`src/rtl/gpio_mulcount.sv`:
```
// Memory-mapped serial multiply / popcount peripheral on the GPIO slave bus.
// Operands snapshot on start; W, L, valid and op_count commit together on the DONE cycle.
module gpio_mulcount #(
   parameter int unsigned ARG_W     = 24,
   parameter int unsigned RES_W     = 32,
   parameter logic [15:0] ADDR_A1   = 16'h0380,
   parameter logic [15:0] ADDR_A2   = 16'h0388,
   parameter logic [15:0] ADDR_W    = 16'h0390,
   parameter logic [15:0] ADDR_L    = 16'h0398,
   parameter logic [15:0] ADDR_CTRL = 16'h03A0
) (
   input  logic        clk,
   input  logic        reset,
   input  logic [15:0] saddress,
   input  logic        srd,
   input  logic        swr,
   input  logic [31:0] sdata_in,
   output logic [31:0] sdata_out,
   input  logic [31:0] gpio_in,
   input  logic        gpio_latch,
   output logic [31:0] gpio_in_s_insp,
   output logic [31:0] gpio_out
);

   localparam int unsigned ACC_W   = 2 * ARG_W;
   localparam int unsigned L_W     = $clog2(RES_W + 1);
   localparam int unsigned CNT_MAX = (ARG_W > RES_W) ? ARG_W : RES_W;
   localparam int unsigned CNT_W   = $clog2(CNT_MAX + 1);

   typedef enum logic [1:0] {S_IDLE, S_MULT, S_COUNT, S_DONE} state_t;

   state_t             state;
   state_t             state_next;

   logic [ARG_W-1:0]   a1;
   logic [ARG_W-1:0]   a2;
   logic [ACC_W-1:0]   mcand;
   logic [ARG_W-1:0]   mplier;
   logic [ACC_W-1:0]   acc;
   logic [RES_W-1:0]   pop_sr;
   logic [L_W-1:0]     ones;
   logic [CNT_W-1:0]   bit_cnt;
   logic [RES_W-1:0]   res_w;
   logic [L_W-1:0]     res_l;
   logic               valid;
   logic               err;
   logic [15:0]        op_count;

   logic               wr_ctrl_c;
   logic               busy_c;
   logic               start_c;
   logic               mult_last_c;
   logic               count_last_c;
   logic               hi_zero_c;
   logic [ACC_W-1:0]   acc_next_c;
   logic               load_c;
   logic               mult_c;
   logic               count_c;
   logic               finish_c;
   logic [31:0]        rd_data_c;
   logic               unused_c;

   assign wr_ctrl_c    = swr && (saddress == ADDR_CTRL);
   assign busy_c       = (state != S_IDLE);
   assign start_c      = wr_ctrl_c && sdata_in[0] && !busy_c;
   assign mult_last_c  = (bit_cnt == CNT_W'(ARG_W - 1));
   assign count_last_c = (bit_cnt == CNT_W'(RES_W - 1));
   assign acc_next_c   = acc + (mplier[0] ? mcand : '0);
   assign gpio_out     = {16'h0, op_count};
   assign unused_c     = ^sdata_in;

   // Product bits above the stored width decide overflow; none exist when the result fits.
   if (ACC_W > RES_W) begin : g_hi
      assign hi_zero_c = (acc[ACC_W-1:RES_W] == '0);
   end else begin : g_nohi
      assign hi_zero_c = 1'b1;
   end

   always_ff @(posedge clk) begin
      if (reset) state <= S_IDLE;
      else       state <= state_next;
   end

   always_comb begin
      state_next = state;
      case (state)
         S_IDLE:  if (start_c)      state_next = S_MULT;
         S_MULT:  if (mult_last_c)  state_next = S_COUNT;
         S_COUNT: if (count_last_c) state_next = S_DONE;
         S_DONE:                    state_next = S_IDLE;
         default:                   state_next = S_IDLE;
      endcase
   end

   always_comb begin
      load_c   = 1'b0;
      mult_c   = 1'b0;
      count_c  = 1'b0;
      finish_c = 1'b0;
      case (state)
         S_IDLE:  load_c   = start_c;
         S_MULT:  mult_c   = 1'b1;
         S_COUNT: count_c  = 1'b1;
         S_DONE:  finish_c = 1'b1;
         default: ;
      endcase
   end

   // Shift-add multiplier, then popcount via a shifting copy of the truncated product.
   always_ff @(posedge clk) begin
      if (reset) begin
         mcand    <= '0;
         mplier   <= '0;
         acc      <= '0;
         pop_sr   <= '0;
         ones     <= '0;
         bit_cnt  <= '0;
         res_w    <= '0;
         res_l    <= '0;
         valid    <= 1'b1;
         op_count <= '0;
      end else begin
         if (load_c) begin
            mcand   <= ACC_W'(a1);
            mplier  <= a2;
            acc     <= '0;
            ones    <= '0;
            bit_cnt <= '0;
         end
         if (mult_c) begin
            acc    <= acc_next_c;
            mcand  <= mcand << 1;
            mplier <= mplier >> 1;
            if (mult_last_c) begin
               bit_cnt <= '0;
               pop_sr  <= RES_W'(acc_next_c);
            end else begin
               bit_cnt <= bit_cnt + CNT_W'(1);
            end
         end
         if (count_c) begin
            ones    <= ones + L_W'(pop_sr[0]);
            pop_sr  <= pop_sr >> 1;
            bit_cnt <= bit_cnt + CNT_W'(1);
         end
         if (finish_c) begin
            res_w    <= RES_W'(acc);
            res_l    <= ones;
            valid    <= hi_zero_c;
            op_count <= op_count + 16'd1;
         end
      end
   end

   always_comb begin
      rd_data_c = '0;
      case (saddress)
         ADDR_A1:   rd_data_c = 32'(a1);
         ADDR_A2:   rd_data_c = 32'(a2);
         ADDR_W:    rd_data_c = 32'(res_w);
         ADDR_L:    rd_data_c = 32'(res_l);
         ADDR_CTRL: rd_data_c = {28'h0, err, busy_c, !busy_c, valid};
         default:   rd_data_c = '0;
      endcase
   end

   // Bus side: operand registers, sticky error, read data and input capture.
   always_ff @(posedge clk) begin
      if (reset) begin
         a1             <= '0;
         a2             <= '0;
         err            <= 1'b0;
         sdata_out      <= '0;
         gpio_in_s_insp <= '0;
      end else begin
         if (swr && (saddress == ADDR_A1)) a1 <= sdata_in[ARG_W-1:0];
         if (swr && (saddress == ADDR_A2)) a2 <= sdata_in[ARG_W-1:0];
         if (wr_ctrl_c) begin
            if (sdata_in[1])           err <= 1'b0;
            if (sdata_in[0] && busy_c) err <= 1'b1;
         end
         if (srd)        sdata_out      <= rd_data_c;
         if (gpio_latch) gpio_in_s_insp <= gpio_in;
      end
   end

endmodule

```
`config.mk`:
```
export PLATFORM = asap7
export DESIGN_NAME = gpio_mulcount
export DESIGN_NICKNAME = d
export VERILOG_FILES = /design/src/rtl/gpio_mulcount.sv
export SDC_FILE = /design/constraint.sdc
export NUM_CORES = 1
export LEC_CHECK = 0
export ABC_CLOCK_PERIOD_IN_PS = 1060
export BUFFER_PORTS_ARGS = -buffer_cell BUFx2_ASAP7_75t_R
export CAP_MARGIN = 10
export CORE_MARGIN = 1
export CORE_UTILIZATION = 47
export CORNER = TC
export DETAILED_ROUTE_END_ITERATION = 8
export PLACE_DENSITY_LB_ADDON = 0.08
export SLEW_MARGIN = 20
export SYNTH_ARGS = -nofsm -noshare
export SYNTH_HDL_FRONTEND = slang
export SYNTH_SLANG_ARGS = --single-unit
```
`constraint.sdc`:
```
# times in ps, capacitances in fF
create_clock -name clk -period 1060 [get_ports clk]
set_input_delay 212 -clock clk [delete_from_list [all_inputs] [get_ports clk]]
set_output_delay 212 -clock clk [all_outputs]
set_load 5 [all_outputs]
```
==> results of run 1 <==
-- report_power, final --
group	internal, mW	total [mW]	switching [mW]
Sequential	0.377	0.379	0.00152
Combinational	0.0141	0.0407	0.0263
Clock	0.157	0.297	0.140
-- cells in the mapped netlist, drive strengths merged --
master and n:
DFFHQN 334, INV 236, NAND2 199, BUF 198, OA211 185, NOR2 178
AO21 141, OA21 138, AND2 121, XNOR2 81, OA22 64, OR3 63
AND3 61, OR2 52, AO32 46, XOR2 38, OAI22 31, MAJ 29
AOI21 28, AOI211 25, OAI21 25, OR4 25, AO221 15, AND4 13
NAND3 7, OA222 7, AOI22 5, AND5 4, NOR3 4, AO22 3
OR5 3, AO31 2, FA 1, TIELO 1
-- through the flow --
stage,instance area (sq um),setup slack [ps]
after CTS,307,306
after floorplan,294,408
final,308,271
after global placement,298,216
after global routing,308,270
after detailed placement,298,213
-- sequential cells by signal, summed over array words and instances, names as in the netlist --
name,cells
ones,6
mcand,48
res_l,6
mplier,24
gpio_in_s_insp,32
valid,1
state,2
bit_cnt,6
a1,24
pop_sr,32
a2,24
acc,48
res_w,32
err,1
sdata_out,32
op_count,16
-- cells by family after synthesis --
kind of cell	count (synthesis)	synth area share, %
AOI/OAI and AO/OA	715	28.2
xor gates and xnor gates	119	6.50
adders and majority gates	30	1.37
buffers and inverters	434	8.46
DFF	334	33.2
other	1	0.0149
and+or+nand+nor	730	22.3
-- layout make-up --
type / count / area [sq um] / share of cell area [%]
Timing Repair Buffer: 176 / 14.5 / 4.70
Sequential cell: 334 / 97.4 / 31.6
Tie cell: 16 / 0.700 / 0.227
Clock inverter: 5 / 0.569 / 0.185
Inverter: 236 / 10.4 / 3.36
Clock buffer: 31 / 7.87 / 2.56
Tap cell: 184 / 5.37 / 1.74
Multi-Input combinational cell: 1594 / 171 / 55.6
-- cell usage in the layout, fill, tap and decap left out, types with 31 or more instances in the layout --
cell and n:
DFFHQNx1_ASAP7_75t_R 333, INVx1_ASAP7_75t_R 235, NAND2x1_ASAP7_75t_R 199, OA211x2_ASAP7_75t_R 185
NOR2x1_ASAP7_75t_R 178, BUFx2_ASAP7_75t_R 157, AO21x1_ASAP7_75t_R 141, OA21x2_ASAP7_75t_R 138
AND2x2_ASAP7_75t_R 120, XNOR2x2_ASAP7_75t_R 80, OA22x2_ASAP7_75t_R 64, OR3x1_ASAP7_75t_R 63
AND3x1_ASAP7_75t_R 61, OR2x2_ASAP7_75t_R 52, AO32x1_ASAP7_75t_R 46, XOR2x2_ASAP7_75t_R 38
OAI22x1_ASAP7_75t_R 31
-- worst max-delay path by stage --
stage                      from  endpoint  slack [ps]  cells after the start
finish              saddress[1]    acc[7]         271                     13
CTS                 saddress[1]    acc[7]         306                     13
global route        saddress[1]   acc[24]         270                     13
floorplan             mplier[0]   acc[34]         408                     18
global placement    saddress[1]   acc[17]         216                     13
detailed placement  saddress[1]   acc[17]         213                     13
-- worst max-delay path, stage by stage --
cell and delay [ps]:
BUFx2_ASAP7_75t_R 15, OR4x1_ASAP7_75t_R 37, OR4x1_ASAP7_75t_R 38, OR4x1_ASAP7_75t_R 42, OR2x2_ASAP7_75t_R 28, OR4x1_ASAP7_75t_R 54
OR4x1_ASAP7_75t_R 47, BUFx6f_ASAP7_75t_R 46, NAND2x1_ASAP7_75t_R 138, BUFx3_ASAP7_75t_R 64, INVx1_ASAP7_75t_R 42, AO32x1_ASAP7_75t_R 43
AND2x2_ASAP7_75t_R 20
-- layer usage --
layer / part of all wire (%) / up-vias / GRT usage, %
M1: - / 8112 / -
M2: 41 / 11900 / 26.2
M3: 50 / 933 / 22.7
M4: 6.0 / 177 / 1.34
M5: 3.1 / 2 / 2.19
M6: 0 / 0 / 0
M7: 0 / - / 0
==> impl_summary.txt, run 1 <==
----------------------------------------------------
[Pwr]
  Power density over cell area ... 2330 mW/mm^2
  Static Leak ... between 300 and 400 nW
  Overall power consumption ... slightly above 0.7 mW
  Worst IR drop on VDD ... 1.15 mV

[Timing]
  Final-report setup violation count ... 0
  Worst-case headroom to the max-slew limit ... between 20% and 30%
  Total Negative Setup Slacks ... 0 ps
  Slew @ Worst Pin ... 247 ps
  Setup repair after global routing missed its margin ... false
  Number of slew-limit violations in the final report ... 0
  Largest clock skew in the final design ... 12.0 ps
  Worst Hold Margin ... 60.2 ps
  Shortest period the worst path allows ... ~800 ps
  Top achievable clock speed ... 1270 MHz
  Final worst path period share ... between 70% and 80%
  Hold Violations, Final ... 0

[Placed design]
  GPL Wtd Cong ... ~0.59
  Number of input and output port buffers inserted ... roughly 160
  Cell total after placement ... 2,536
  Detailed Place HPWL ... 4690 um

[Setup path]
  Highest net fanout along the worst path ... a little under 100
  Startpoint type of the worst setup path ... primary input
  Reg-to-reg critical path endpoint ... acc[34]
  Kind of end point of the critical path ... flip-flop
  Number of cells traversed by the worst register-to-register path ... 10
  CP Data Arrival Time ... 869 ps
  Critical register-to-register path startpoint ... mplier[0]
  Internal reg-to-reg setup slack ... 409 ps
  Critical path data required time ... 1140 ps
  Kind of critical path ... in -> reg

[GRT]
  Global-route wire length before repair ... 10,300 um
  GRT Overall Usage ... 10.8%
  Total gr overflow ... 0
  Largest net degree at the start of global routing ... 138
  Via count of the first global-routing pass ... approximately 19,000

[Floorplanning]
  # IOs ... 181
  Initial Util ... 47.4%
  Vertical die dimension ... about 27 um
  Area of the core ... 620 sq um
  Horizontal die dimension ... 27.0 um
  Rows ... 92
  Die footprint ... 729 sq um

[Routing]
  Antenna Nets Post-Route ... 0
  Mean routed wirelength per cell ... 2.65 um
  Total DRC errors in the routed layout ... 0
  Iteration count of the initial detailed-routing pass ... 4
  Number of vias after detailed routing ... 21,200
  DRT iter0 DRCs ... 433
  Mean number of vias per cell ... ~8.2
  M3 wire length ... 3400 um
  Wl on M2 ... approximately 2800 um
  Wirelength, routed ... about 6800 um
  Routed length on M4 ... 411 um

[Worst hold path]
  Hold Crit Class ... reg -> reg
  Worst-case hold path end point ... sdata_out[16]
  Worst Hold Path Cells ... 1
  Startpoint of the tightest hold check path ... sdata_out[16]

[Yosys]
  Seq/Total Area, Yosys ... 33.2%
  Count of warnings emitted by yosys ... 1
  Number of distinct library cells after synthesis ... 38
  Largest cells by area after synthesis ... DFFHQNx1_ASAP7_75t_R 33%, OA211x2_ASAP7_75t_R 7.3%, NAND2x1_ASAP7_75t_R 5.9%, NOR2x1_ASAP7_75t_R 5.3%, BUFx2_ASAP7_75t_R 4.8%
  Top cell type by total area after synthesis ... DFFHQNx1_ASAP7_75t_R
  Mapped cell area ... 294 sq um
  Cells after synthesis ... 2,363
  Synth Register Bits ... 334
  Post-Synthesis Mean Instance Area ... around 0.12 sq um
  Synth top area share ... 33.2%

[Layout]
  Count of inserted antenna diode cells ... 0
  Fraction of final layout cells with drive strength greater than 1 ... 38.9%
  Core Util, Final ... 49.7%
  Number of standard cells in the layout, taps in and fillers out ... roughly 2,600
  Area grow syn2layout ... 4.95%
  Net count, final ... 2,464
  Fill cell total of the finished layout ... between 3,000 and 4,000

[Clock network]
  Number of setup buffers added after CTS ... 0
  Root Buffer Master ... BUFx8_ASAP7_75t_R
  Clock latency reported for the late side of the worst-skew pair ... 95 ps
  Htree depth ... 1
  Clk sinks ... 334
  Clock-pin slew on the worst setup and hold paths ... 17 ps
  Cts repair resizes ... 0
  Clock Path Buffers ... 3
  Number of hold buffers added after cts ... 0
  CTS tree ... done
  Clock buffer count from CTS ... 20

[Run]
  Number of max-capacitance violations reported ... 0

[Outcome]
  Outcome ... finished, final reports clean

----------------------------------------------------
Note: power is estimated with default switching activity, not from simulation.
==> run 2: changes to the inputs <==
- ABC_AREA: default -> 1
- ABC_CLOCK_PERIOD_IN_PS: 1060 -> 752
- clock period: 1060 -> 752 ps (I/O delays scaled with it)
==> run 2 against run 1 <==
- combinational power up 64%
- sequential share of layout area down 1.3 points
- total power up 40%
- flip-flop and latch count unchanged
- synthesized cell count up 6.7%
- non-clock buffer count up 4
- setup slack worse by 74 ps
- synthesized area up 3.0%
- clock-buffer cell count down 4
- largest cell class unchanged
- largest power group unchanged
==> impl_summary.txt, run 2 <==
----------------------------------------------------
[Clock network]
  Cts repair resizes ... 0
  Clock buffer count from CTS ... 20
  CTS tree ... done
  Root Buffer Master ... BUFx8_ASAP7_75t_R
  Clock Path Buffers ... 3
  Clock-pin slew on the worst setup and hold paths ... 17 ps
  Number of setup buffers added after CTS ... 0
  Number of hold buffers added after cts ... 0
  Htree depth ... 1
  Clock latency reported for the late side of the worst-skew pair ... roughly 98 ps
  Clk sinks ... 334

[Timing]
  Least setup slack across all paths after layout ... 197 ps
  Top achievable clock speed ... 1800 MHz
  Final worst path period share ... 73.8%
  Largest clock skew in the final design ... around 12 ps
  Shortest period the worst path allows ... 555 ps
  Number of slew-limit violations in the final report ... 0
  Worst-case headroom to the max-slew limit ... 25.5%
  Hold Violations, Final ... 0
  Slew @ Worst Pin ... 238 ps
  Total Negative Setup Slacks ... 0 ps
  Final-report setup violation count ... 0
  Setup repair after global routing missed its margin ... false

[Floorplanning]
  Rows ... 93
  # IOs ... approximately 180
  Vertical die dimension ... 27.4 um
  Horizontal die dimension ... 27.4 um
  Area of the core ... 636 sq um
  Die footprint ... 749 sq um
  Initial Util ... between 40% and 50%

[Setup path]
  Max stage delay cell, worst path ... AND3x1_ASAP7_75t_R
  Most prevalent standard cell on the critical path ... AND3x1_ASAP7_75t_R
  Startpoint type of the worst setup path ... primary input
  Critical path data required time ... 831 ps
  Kind of critical path ... in -> reg
  Kind of end point of the critical path ... flip-flop
  Highest net fanout along the worst path ... 61
  Delay of the slowest cell on the worst path ... 66 ps
  Critical-path cell list ... BUFx2, OR3x1, NOR2x1, AND3x1, AND3x1, AND3x1, NOR2x2, BUFx6f, BUFx24, BUFx24, AOI22x1, NOR2x1
  CP Data Arrival Time ... 634 ps

[Routing]
  Mean number of vias per cell ... 7.40
  Antenna Nets Post-Route ... 0
  Iteration count of the initial detailed-routing pass ... 6
  DRT iter0 DRCs ... 349
  Mean routed wirelength per cell ... around 2.5 um
  Number of vias after detailed routing ... 21,000
  Total DRC errors in the routed layout ... 0
  Wirelength, routed ... 7100 um

[Placed design]
  Detailed Place HPWL ... 5410 um
  Post-placement setup slack ... 162 ps
  GPL Wtd Cong ... 0.612
  Area after DPL ... 312 sq um
  Number of input and output port buffers inserted ... around 160

[Layout]
  Non-Filler Cell Area, Final ... between 300 and 400 sq um
  Area grow syn2layout ... 6.29%
  Highest-count cells in the layout ignoring fill and taps ... 411 x INVx1_ASAP7_75t_R, 333 x DFFHQNx1_ASAP7_75t_R, 221 x NAND2x1_ASAP7_75t_R
  Fill cell total of the finished layout ... 3,454
  Leading cell type in the layout, fill and taps excluded ... INVx1_ASAP7_75t_R
  Count of inserted antenna diode cells ... 0
  Core Util, Final ... 50.5%
  Fraction of final layout cells with drive strength greater than 1 ... 29.3%
  Registers with the most flip-flops ... acc x48, mcand x48
  Net count, final ... ~2,700

[Pwr]
  Worst IR drop on VDD ... ~1.7 mV
  Fraction of power spent switching nets ... between 20% and 30%
  Part of the total power dissipated in combinational logic ... 6.7%
  Internal ... 0.758 mW
  Static Leak ... 310 nW
  Net switching component of the power ... 0.245 mW
  Seq pwr share ... a little over half
  Power density over cell area ... 3120 mW/mm^2
  Part of the total power dissipated in the clock network ... 40.1%

[GRT]
  Total gr overflow ... 0
  Busiest layer in global routing ... M2
  GR Util M3 ... 24.4%
  Grt M4 use ... 1.61%
  GRT Overall Usage ... between 10 and 15%
  Via count of the first global-routing pass ... 19,400
  Largest net degree at the start of global routing ... between 100 and 150
  M2 usage ... 25.2%
  Global-route wire length before repair ... 10,800 um

[Yosys]
  Top cell type by total area after synthesis ... DFFHQNx1_ASAP7_75t_R
  Most instantiated cells after synthesis ... 414 x INVx1_ASAP7_75t_R, 334 x DFFHQNx1_ASAP7_75t_R, 221 x NAND2x1_ASAP7_75t_R
  Cells after synthesis ... 2,522
  Post-Synthesis Mean Instance Area ... 0.120 sq um
  Seq/Total Area, Yosys ... 32.2%
  Count of warnings emitted by yosys ... 1
  Mapped cell area ... 302 sq um
  Proportion of register bits with asynchronous set or reset after synthesis ... 0%
  Number of distinct library cells after synthesis ... 41
  Synth Register Bits ... 334
  Largest cells by area after synthesis ... DFFHQNx1_ASAP7_75t_R 32%, AOI21x1_ASAP7_75t_R 8.0%, OA21x2_ASAP7_75t_R 7.1%, NAND2x1_ASAP7_75t_R 6.4%, INVx1_ASAP7_75t_R 6.0%
  Synth top area share ... 32.2%
  Dominant register cell in the synthesized netlist ... DFFHQNx1_ASAP7_75t_R
  Cell with the most instances after synthesis ... INVx1_ASAP7_75t_R

[Outcome]
  Outcome ... finished, final reports clean

[Run]
  Number of max-capacitance violations reported ... 0

[Worst hold path]
  Hold Crit Class ... reg -> reg

----------------------------------------------------
## run 2: changes by cell type after synthesis, sizes merged, moves of 34 or more
cell,change
BUF,-55
OA211,-124
NAND2,+47
OR3,-34
AOI22,+46
INV,+184
OR2,-48
OAI21,+91
XNOR2,-70
OA21,+72
OA22,-54
NOR2,+49
AOI21,+179
## run 2: worst max-delay path: cells and delay by family
kind                   cells  cell delay (ps)
and+or+nand+nor            7              247
buffers and inverters      4              124
AOI/OAI and AO/OA          1               37
## run 2: routing by layer
layer / wire [um] / share of wire (%)
M4: 365 / 5.1
M2: 2810 / 40
M6: 0 / 0
M5: 241 / 3.4
M3: 3680 / 52
M7: 0 / 0
## run 2: metrics by stage
| step | total power [mW] | cells | hold slack, ps |
|---|---|---|---|
| finish | 1.00 | 2843 | 53.0 |
| global route | 1.02 | 2843 | 55.1 |
| CTS | 1.01 | 2840 | 53.3 |
| detailed placement | 0.619 | 2804 | 53.3 |
| global placement | 0.619 | 2804 | 52.6 |
| floorplan | 0.603 | 2537 | 50.6 |
## run 2: power by group through the flow
stage / registers, mW / logic (mW) / clock network [mW]
after floorplan: 0.552 / 0.0506 / 0
after global placement: 0.552 / 0.0667 / 0
after detailed placement: 0.552 / 0.0670 / 0
after CTS: 0.535 / 0.0672 / 0.407
after global routing: 0.533 / 0.0697 / 0.422
final: 0.534 / 0.0669 / 0.402
## run 2: final timing paths
kind | start | to | slack (ps) | depth (start not counted)
worst max-delay path | saddress[1] | mcand[35] | 197 | 12
worst min-delay path | res_w[15] | res_w[15] | 53 | 1
worst max register to register | state[0] | pop_sr[22] | 234 | 7
worst min register to register | res_w[15] | res_w[15] | 53 | 1
## run 2: cell families after synthesis
| kind of cell | share of synthesized area [%] |
|---|---|
| flops | 32.2 |
| fa+ha+maj | 0.0675 |
| compound gates | 31.7 |
| buf+inv | 10.0 |
| other cells | 0.0145 |
| simple gates | 22.2 |
| xor+xnor | 3.77 |
## run 2: layout make-up
cell class	instances	area [sq um]	share of cell area (%)
multi-input cells	1624	175	54.4
clock inverters	9	1.28	0.399
clock buffers	27	7.01	2.18
inverters	420	18.5	5.76
flip-flops and latches	334	97.4	30.3
tie cells	16	0.700	0.218
repair buffers	180	15.0	4.65
well taps	233	6.79	2.11
